==> config.mk <==
export PLATFORM = asap7
export DESIGN_NAME = dcache_wt_ctrl
export DESIGN_NICKNAME = d
export VERILOG_FILES = /design/src/rtl/dcache_pkg.sv /design/src/rtl/dcache_array.sv /design/src/rtl/dcache_wt_ctrl.sv
export SDC_FILE = /design/constraint.sdc
export NUM_CORES = 2
export LEC_CHECK = 0
export BUFFER_PORTS_ARGS = -buffer_cell BUFx4_ASAP7_75t_R
export CORE_UTILIZATION = 40
export CORNER = BC
export CTS_CLUSTER_DIAMETER = 15
export DETAILED_ROUTE_END_ITERATION = 6
export PLACE_DENSITY = 0.54
export SYNTH_ARGS = -nofsm -noshare
export SYNTH_HDL_FRONTEND = slang
export SYNTH_HIERARCHICAL = 1
export SYNTH_MINIMUM_KEEP_SIZE = 0
export SYNTH_SLANG_ARGS = --single-unit
==> constraint.sdc <==
# times in ps, capacitances in fF
create_clock -name clk -period 865 [get_ports clk]
set_input_delay 86.5 -clock clk [delete_from_list [all_inputs] [get_ports clk]]
set_output_delay 86.5 -clock clk [all_outputs]
set_load 2 [all_outputs]
==> src/rtl/dcache_pkg.sv <==
// Shared definitions for the write-through data-cache controller: default
// geometry, derived line/tag sizes and the controller FSM encoding.
package dcache_pkg;

  localparam int ADDR_WIDTH = 32;
  localparam int DATA_WIDTH = 32;
  localparam int INDEX_BITS = 5;
  localparam int TAG_BITS   = ADDR_WIDTH - INDEX_BITS - 2;
  localparam int NUM_LINES  = 2 ** INDEX_BITS;

  // IDLE serves hits and accepts requests; the other two own the memory bus.
  typedef enum logic [1:0] {
    ST_IDLE    = 2'd0,
    ST_RD_MISS = 2'd1,
    ST_WR_MEM  = 2'd2
  } state_e;

endpackage : dcache_pkg

==> src/rtl/dcache_array.sv <==
// Line storage for the direct-mapped cache: per-line valid bit, tag and data.
// One asynchronous read port, one synchronous write port. Only the valid bits
// are reset; tag and data contents are meaningless until a line is valid.
module dcache_array
  import dcache_pkg::*;
#(
  parameter int IDX_W  = INDEX_BITS,
  parameter int TAG_W  = TAG_BITS,
  parameter int DATA_W = DATA_WIDTH
) (
  input  logic              clk,
  input  logic              rst_n,
  input  logic [IDX_W-1:0]  rd_index,
  output logic              rd_valid,
  output logic [TAG_W-1:0]  rd_tag,
  output logic [DATA_W-1:0] rd_data,
  input  logic              wr_en,
  input  logic [IDX_W-1:0]  wr_index,
  input  logic [TAG_W-1:0]  wr_tag,
  input  logic [DATA_W-1:0] wr_data
);

  localparam int LINES = 2 ** IDX_W;

  logic [LINES-1:0]  valid_q;
  logic [LINES-1:0]  valid_d;
  logic [TAG_W-1:0]  tag_mem  [LINES];
  logic [DATA_W-1:0] data_mem [LINES];

  // Any write to a line makes it valid (fill, or data update of a hit line).
  always_comb begin
    valid_d = valid_q;
    if (wr_en) begin
      valid_d[wr_index] = 1'b1;
    end
  end

  // Valid bits clear asynchronously so a reset invalidates the whole cache.
  always_ff @(posedge clk or negedge rst_n) begin
    if (!rst_n) begin
      valid_q <= '0;
    end else begin
      valid_q <= valid_d;
    end
  end

  // NOTE: tag/data arrays have no reset; clearing them would force flops
  // instead of RAM, and the valid bits already mask their contents.
  always_ff @(posedge clk) begin
    if (wr_en) begin
      tag_mem[wr_index]  <= wr_tag;
      data_mem[wr_index] <= wr_data;
    end
  end

  assign rd_valid = valid_q[rd_index];
  assign rd_tag   = tag_mem[rd_index];
  assign rd_data  = data_mem[rd_index];

endmodule : dcache_array

==> src/rtl/dcache_wt_ctrl.sv <==
// Direct-mapped, write-through, no-write-allocate data-cache controller.
// Read hits return data combinationally with no stall; read misses and all
// stores stall the core while the request is carried out on the memory bus.
module dcache_wt_ctrl
  import dcache_pkg::*;
#(
  parameter int ADDR_WIDTH = dcache_pkg::ADDR_WIDTH,
  parameter int DATA_WIDTH = dcache_pkg::DATA_WIDTH,
  parameter int INDEX_BITS = dcache_pkg::INDEX_BITS
) (
  input  logic                  clk,
  input  logic                  rst_n,
  input  logic [ADDR_WIDTH-1:0] cpu_addr,
  input  logic [DATA_WIDTH-1:0] cpu_wdata,
  input  logic                  cpu_rd,
  input  logic                  cpu_wr,
  output logic [DATA_WIDTH-1:0] cpu_rdata,
  output logic                  stall,
  output logic [ADDR_WIDTH-1:0] mem_addr,
  output logic [DATA_WIDTH-1:0] mem_wdata,
  output logic                  mem_rd,
  output logic                  mem_wr,
  input  logic [DATA_WIDTH-1:0] mem_rdata,
  input  logic                  mem_ready
);

  localparam int TAG_W = ADDR_WIDTH - INDEX_BITS - 2;

  state_e                state_q, state_d;
  logic [ADDR_WIDTH-3:0] addr_q, addr_d;   // latched word address
  logic [DATA_WIDTH-1:0] wdata_q, wdata_d;

  logic [INDEX_BITS-1:0] lk_index;
  logic [TAG_W-1:0]      lk_tag;
  logic                  arr_valid;
  logic [TAG_W-1:0]      arr_tag;
  logic [DATA_WIDTH-1:0] arr_data;
  logic                  hit;
  logic                  arr_we;
  logic [DATA_WIDTH-1:0] arr_wdata;

  // Byte-offset bits never matter to a word-granular cache.
  logic unused_byte_offset;
  assign unused_byte_offset = ^cpu_addr[1:0];

  // Lookup address: the live CPU address while idle, the latched store
  // address while writing through (to decide whether to update the line).
  always_comb begin
    if (state_q == ST_IDLE) begin
      lk_index = cpu_addr[INDEX_BITS+1:2];
      lk_tag   = cpu_addr[ADDR_WIDTH-1:INDEX_BITS+2];
    end else begin
      lk_index = addr_q[INDEX_BITS-1:0];
      lk_tag   = addr_q[ADDR_WIDTH-3:INDEX_BITS];
    end
  end

  assign hit = arr_valid && (arr_tag == lk_tag);

  dcache_array #(
    .IDX_W  (INDEX_BITS),
    .TAG_W  (TAG_W),
    .DATA_W (DATA_WIDTH)
  ) u_array (
    .clk      (clk),
    .rst_n    (rst_n),
    .rd_index (lk_index),
    .rd_valid (arr_valid),
    .rd_tag   (arr_tag),
    .rd_data  (arr_data),
    .wr_en    (arr_we),
    .wr_index (addr_q[INDEX_BITS-1:0]),
    .wr_tag   (addr_q[ADDR_WIDTH-3:INDEX_BITS]),
    .wr_data  (arr_wdata)
  );

  // Memory-side outputs depend only on state and latched registers.
  assign mem_addr  = {addr_q, 2'b00};
  assign mem_wdata = wdata_q;
  assign mem_rd    = (state_q == ST_RD_MISS);
  assign mem_wr    = (state_q == ST_WR_MEM);

  // Next-state, latch capture, stall, load data and line-update control.
  always_comb begin
    // NOTE: every output of this block gets a default first, so no path
    // through the case statement can leave one unassigned (no latches).
    state_d   = state_q;
    addr_d    = addr_q;
    wdata_d   = wdata_q;
    stall     = 1'b0;
    cpu_rdata = '0;
    arr_we    = 1'b0;
    arr_wdata = wdata_q;

    unique case (state_q)
      ST_IDLE: begin
        if (cpu_wr) begin
          // Store wins over a simultaneous load.
          addr_d  = cpu_addr[ADDR_WIDTH-1:2];
          wdata_d = cpu_wdata;
          stall   = 1'b1;
          state_d = ST_WR_MEM;
        end else if (cpu_rd && !hit) begin
          addr_d  = cpu_addr[ADDR_WIDTH-1:2];
          stall   = 1'b1;
          state_d = ST_RD_MISS;
        end else if (cpu_rd) begin
          cpu_rdata = arr_data;
        end
      end

      ST_RD_MISS: begin
        if (mem_ready) begin
          // Fill the line and forward the word so the core advances now.
          arr_we    = 1'b1;
          arr_wdata = mem_rdata;
          cpu_rdata = mem_rdata;
          state_d   = ST_IDLE;
        end else begin
          stall = 1'b1;
        end
      end

      ST_WR_MEM: begin
        if (mem_ready) begin
          // Keep a resident copy coherent; never allocate on a store miss.
          arr_we  = hit;
          state_d = ST_IDLE;
        end else begin
          stall = 1'b1;
        end
      end

      default: begin
        state_d = ST_IDLE;
      end
    endcase
  end

  // State and request latches; reset abandons any in-flight request.
  always_ff @(posedge clk or negedge rst_n) begin
    if (!rst_n) begin
      state_q <= ST_IDLE;
      addr_q  <= '0;
      wdata_q <= '0;
    end else begin
      // NOTE: sequential state uses non-blocking assignments so every flop
      // samples pre-edge values regardless of statement order.
      state_q <= state_d;
      addr_q  <= addr_d;
      wdata_q <= wdata_d;
    end
  end

endmodule : dcache_wt_ctrl

After elaboration in Yosys (flattened, before gate mapping)
Memories as Yosys holds them, arrays and structs flattened.
Index checks and enable logic that the tools add are counted.
{ "word_totals": {"rom_bits": 0, "wordCells": 53, "input_bits": 101, "n_memories": 2, "output_inout_bits": 99, "ramBits": 1824, "ff_bits": 96, "latch_bits": 0} }
{ "classes": {"addsub": 0, "shift": 0, "mux": 28, "n_reduce_logical": 10, "eq_ne": 5, "n_lt_le_gt_ge": 3, "multipliers": 0, "div_mod_pow": 0, "n_bitwise": 1} }
{ "memory_table": {"columns": ["name", "words", "word_bits", "rd", "rd_ports_with_merged_regs", "write_ports", "line_no", "rtl"], "rows": [
  ["u_array.data_mem", 32, 32, 1, 0, 1, "dcache_array.sv:28", "logic [DATA_W-1:0] data_mem [LINES];"],
  ["u_array.tag_mem", 32, 25, 1, 0, 1, "dcache_array.sv:27", "logic [TAG_W-1:0] tag_mem [LINES];"]
]} }
{ "ops": {"columns": ["operator", "n"], "rows": [
  ["$mux W32", 6],
  ["$pmux W32 S2", 1],
  ["$mux W30", 2],
  ["$or A32 B32 Y32", 1],
  ["$eq A25 B25 Y1", 1],
  ["$mux W25", 1],
  ["$lt A5 B6 Y1 const B", 2],
  ["$mux W1", 9],
  ["$mux W2", 3],
  ["$reduce_and A2 Y1", 3],
  ["$bmux W1 S5", 1],
  ["$demux W1 S5", 1],
  ["$ge A5 B1 Y1 const B", 1],
  ["$mux W5", 1],
  ["$pmux W1 S2", 2],
  ["$pmux W2 S2", 1],
  ["$logic_and A1 B1 Y1", 3],
  ["$ne A3 B2 Y1 const B", 1],
  ["$eq A2 B1 Y1 const B", 1],
  ["$eq A2 B2 Y1 const B", 1],
  ["$logic_not A2 Y1", 1],
  ["$ne A2 B1 Y1 const B", 1],
  ["$reduce_bool A2 Y1", 1],
  ["$reduce_or A2 Y1", 1],
  ["$logic_not A1 Y1", 1]
]} }

Logic depth before layout (Yosys ltp)
{ "depth": {"ltp_word": 10, "ltp_mapped": 29, "mapped_depth_nobuf": 19} }

Hierarchy
The synthesis kept the hierarchy.
{ "modules_own_cells": {"columns": ["mod", "instances", "cells_each", "area_per_inst_um2", "seq_area_each_um2"], "rows": [
  ["dcache_array", 1, 9761, 1223.466, 544.009],
  ["dcache_wt_ctrl", 1, 581, 70.582, 24.261]
]} }

Worst setup path after synthesis
OpenSTA, ideal clock, no wires.
{ "synth_timing": {"path_type": "register to register", "start": "reg state_q[1]", "end": "mem u_array/data_mem[18][18] (netlist bit)", "path_stages_with_launch": 28, "n_path_buf": 10, "period_less_slack_ps": 632.0, "setup_slack_ps": 233.0, "setup_ps": 7.8, "required_ps": 857.2, "arrival_time_ps": 624.2, "path_cell_list": "DFFASRHQNx1 > BUFx3 > NAND2x1 > BUFx2 > AO21x1 > BUFx3 > BUFx6f > BUFx4f > BUFx2 > BUFx2 > NAND2x1 > AO33x2 > OR4x1 > AND4x1 > AND3x1 > OR5x1 > OR5x1 > OR5x1 > NOR3x1 > AO21x1 > INVx1 > OR3x1 > BUFx2 > NOR2x1 > BUFx2 > BUFx2 > NOR2x1 > AO21x1"} }
{ "synth_via": {"elab_chain_cells": 9, "elab_cells_between_ends": 15, "classes_between": "eq/ne: 3; mux: 9; reduce/logical: 2; memory: 1"} }
{ "synth_rtl": {"columns": ["item", "line_no", "rtl"], "rows": [
  ["start: declaration", "dcache_wt_ctrl.sv:29", "state_e state_q, state_d;"],
  ["start signal: assignment", "dcache_wt_ctrl.sv:149", "state_q <= state_d;"],
  ["$logic_not A2 Y1", "dcache_wt_ctrl.sv:49", "if (state_q == ST_IDLE) begin"],
  ["$mux W5", "dcache_wt_ctrl.sv:49", null],
  ["via lk_index[1]", "dcache_wt_ctrl.sv:33", "logic [INDEX_BITS-1:0] lk_index;"],
  ["$mem_v2 Z32 W25", null, null],
  ["via arr_tag[22]", "dcache_wt_ctrl.sv:36", "logic [TAG_W-1:0] arr_tag;"],
  ["$eq A25 B25 Y1", "dcache_wt_ctrl.sv:58", "assign hit = arr_valid && (arr_tag == lk_tag);"],
  ["$logic_and A1 B1 Y1", "dcache_wt_ctrl.sv:58", null],
  ["$mux W1", "dcache_wt_ctrl.sv:125", "if (mem_ready) begin"],
  ["$pmux W1 S2", "dcache_wt_ctrl.sv:95", "unique case (state_q)"],
  ["via arr_we", "dcache_wt_ctrl.sv:39", "logic arr_we;"],
  ["$mux W1", "dcache_array.sv:50", "if (wr_en) begin"],
  ["$mux W1 (not written as such)", "dcache_array.sv:52", "data_mem[wr_index] <= wr_data;"],
  ["end: declaration", "dcache_array.sv:28", null]
]} }
The timed path passes the listed nets, and every way through them passes these cells. The select of a mux whose other input is x is not followed.

Worst setup path after layout
{ "layout_timing": {"start": "reg state_q[0]", "end": "out cpu_rdata[17]"} }
{ "layout_via": {"elab_cells_between_ends": 16, "classes_between": "eq/ne: 2; mux: 8; reduce/logical: 4; memory: 2"} }
{ "layout_lines": {"columns": ["item", "line_no", "rtl"], "rows": [
  ["$logic_not A2 Y1", "dcache_wt_ctrl.sv:49", null],
  ["$mux W5", "dcache_wt_ctrl.sv:49", null],
  ["via lk_index[1]", "dcache_wt_ctrl.sv:33", null],
  ["$mem_v2 Z32 W32", null, null],
  ["via arr_data[17]", "dcache_wt_ctrl.sv:37", "logic [DATA_WIDTH-1:0] arr_data;"],
  ["$mux W32", "dcache_wt_ctrl.sv:107", "end else if (cpu_rd) begin"],
  ["$mux W32", "dcache_wt_ctrl.sv:103", "end else if (cpu_rd && !hit) begin"],
  ["$mux W32", "dcache_wt_ctrl.sv:97", "if (cpu_wr) begin"],
  ["$pmux W32 S2", "dcache_wt_ctrl.sv:95", null],
  ["end: declaration", "dcache_wt_ctrl.sv:17", "output logic [DATA_WIDTH-1:0] cpu_rdata,"]
]} }
The timed path passes the listed nets, and every way through them passes these cells. The select of a mux whose other input is x is not followed.

==> metrics.txt <==
htree depth 3; CTS tree done; Req. time, crit path 779 ps; Die X 58.9 µm; largest family of logic cells by synthesized area simple AND/OR/NAND/NOR gates; total core area 3220 µm²; hold path endpoint state_q[0]; wire per inst 3.53 µm; Starting Density 0.402; max-cap violations 0; Syn Area/Cell 0.125 µm²; synthesized area 1290 µm²; pwr dens 11200 nW/µm²; worst hold path type input pin to flip-flop; post-detailed-routing wire length 38200 µm; fin crit share 1.03; post-synthesis simple-gate area fraction 0.238; post-synthesis compound-gate area fraction 0.233; drt pass-1 iters 4; WHS Path Cells 3; most frequent cells in the layout DFFHQNx1 (1824), AO21x1 (1788), NAND2x1 (1219); Max Slew Vio Count 36; post-synthesis xor/xnor area fraction 0.000496; Buffers on Ports 195; Setup CP Type flip-flop to primary output; Final Net Count 10.2k; Crit Path Max Fanout 102; routed vias 93.8k; post-synthesis sequential area ratio 0.439; placed instance count 10.5k; Min-Delay Startpoint mem_ready; hpwl dp 21900 µm; die height 58.9 µm; startpoint types flip-flop; root buffer cell BUFx16f; # DRC 0; peak supply drop 3.58 mV; Non-Filler Instances 10.8k; Worst Clk Skew 14.3 ps; RSZ-0062 raised after global routing no; DR WL M3 18200 µm; Critical Path End Type primary output; pre-CTS WS 70.1 ps; asr flop ratio synth 0.0500; Setup-failing EPs final 1; reg2reg setup slack 29 ps; num ports 200; first-pass GRT wire length 53000 µm; Num CTS Buffers 108; Adder-Cell Fraction of Synth Area 0; Synthesis Warnings 33; Worst-Margin Slew 356 ps; vias in the first global route 80.0k; minimum clock period 887 ps; Placed Area 1290 µm²; Primary FF master, synth DFFHQNx1; Area growth syn-to-layout 5.29%; Slew Limit Headroom -0.111; post-route ant nets 0; ratio of cells with drive above 1 in the final layout 0.211; Setup Buffers After CTS 0; 1st-iter DRT viols 2346; failing checks max-slew violations, negative setup slack; commonest non-fill, non-tap cell in the layout DFFHQNx1; Crit Reg-Reg Endpoint u_array/data_mem[16][20]; Reg clk slew, reported paths 14 ps; global route overflow 0; status complete, but fails checks; Max clock buf depth 4; Via density 8.67; final core utilization 0.423; clock sinks 1920; Yosys cell types 40; total track usage 0.126; highest clock rate 1130 MHz; Design Area, Final 1360 µm²; M4 wire length 3710 µm; Skew-Pair Late Insertion Delay 102 ps; Gate Count Post-Synth 10.3k; final hold viol count 0; Antenna Cells 0; largest net degree at the start of global routing 136; row cnt 210; Worst R2R Start state_q[0]; M2 WL 15700 µm; Worst R2R Path Depth 21; Final WS setup -22.4 ps; Worst EP arrival 801 ps; Leakage Power 914 nW; full die area 3470 µm²; gp weighted congestion 0.573; number of synthesized register bits 1920
-- routing by layer --
layer | up-vias | GRT usage | part of all wire
M5 | 5 | 0.0130 | 0.013
M3 | 5691 | 0.258 | 0.48
M6 | 0 | 0 | 0.000052
M7 | - | 0 | 0
M2 | 53816 | 0.316 | 0.41
M1 | 33991 | - | -
M4 | 337 | 0.0263 | 0.097
-- synth_stat cells, types with 122 or more instances --
cell      count  area share
AND2x2      245       0.017
AND3x1      555       0.038
AO21x1     1791        0.12
BUFx2       938       0.053
DFFHQNx1   1824        0.41
INVx1       889       0.030
NAND2x1    1228       0.083
NOR2x1     1071       0.072
OA211x2     763       0.069
OA21x2      181       0.014
OR3x1       234       0.016
OR4x1       122      0.0096
-- critical path: stages, from the launching register on --
cell	delay [ps]
DFFASRHQNx1	47
BUFx4f	45
AND3x1	24
AO21x2	37
BUFx6f	30
BUFx3	59
BUFx6f	36
BUFx6f	41
OA211x2	61
OR3x1	22
AO33x2	31
AO221x1	28
AO32x1	25
BUFx4	21
-- report_power, final --
| part | switching, mW | total, mW | internal (mW) | leakage, nW |
|---|---|---|---|---|
| combinational | 3.08 | 5.78 | 2.70 | 583 |
| sequential | 0.739 | 6.14 | 5.40 | 269 |
| clock | 1.29 | 3.33 | 2.04 | 62.1 |
-- final cells by class --
class | count | area (µm²)
clock buffer | 168 | 58.7
clock inverter | 31 | 3.47
fill | 15450 | 1860
inverter | 890 | 39.1
multi-input combinational | 6514 | 613
sequential | 1920 | 568
tap | 632 | 18.4
tie | 98 | 4.29
timing repair buffer | 568 | 57.0
-- registers in the layout, summed over array words and instances (netlist names) --
name              cells
u_array/data_mem   1024
u_array/tag_mem     800
mem_wdata            32
u_array/valid_q      32
addr_q               30
state_q               2
-- kinds of logic (layout without fill, tap and decap cells) --
logic type,count (synthesis),count (layout)
AOI/OAI and AO/OA,3018,3018
xor gates and xnor gates,4,4
buffers and inverters,1905,1657
DFF,1920,1920
other,3,98
and+or+nand+nor,3492,3492
-- worst max-delay path by stage --
stage | start | end | cells after the start
3_5_place_dp | state_q[1] | u_array/data_mem[16][19] | 22
3_3_place_gp | state_q[1] | u_array/data_mem[16][19] | 22
5_1_grt | state_q[1] | cpu_rdata[31] | 19
2_1_floorplan | state_q[1] | u_array/data_mem[18][18] | 27
4_1_cts | state_q[1] | cpu_rdata[4] | 19
6_report | state_q[0] | cpu_rdata[17] | 13
-- per-stage QoR --
step | total power, mW | TNS, ps | hold WS [ps]
2_1_floorplan | 11.2 | 0 | 35.3
3_3_place_gp | 11.9 | 0 | 36.4
3_5_place_dp | 11.9 | 0 | 36.6
4_1_cts | 15.2 | 0 | 0.323
5_1_grt | 15.6 | 0 | 14.0
6_report | 15.3 | -22.4 | 23.3
-- timing repair --
| action | in CTS | in global routing |
|---|---|---|
| endpoints found under the setup margin | 0 | 21 |
| hold buffers | 99 | 0 |
| endpoints found under the hold margin | 95 | 0 |
| resized for setup | 0 | 4 |
Note: power is estimated with default switching activity, not from simulation.
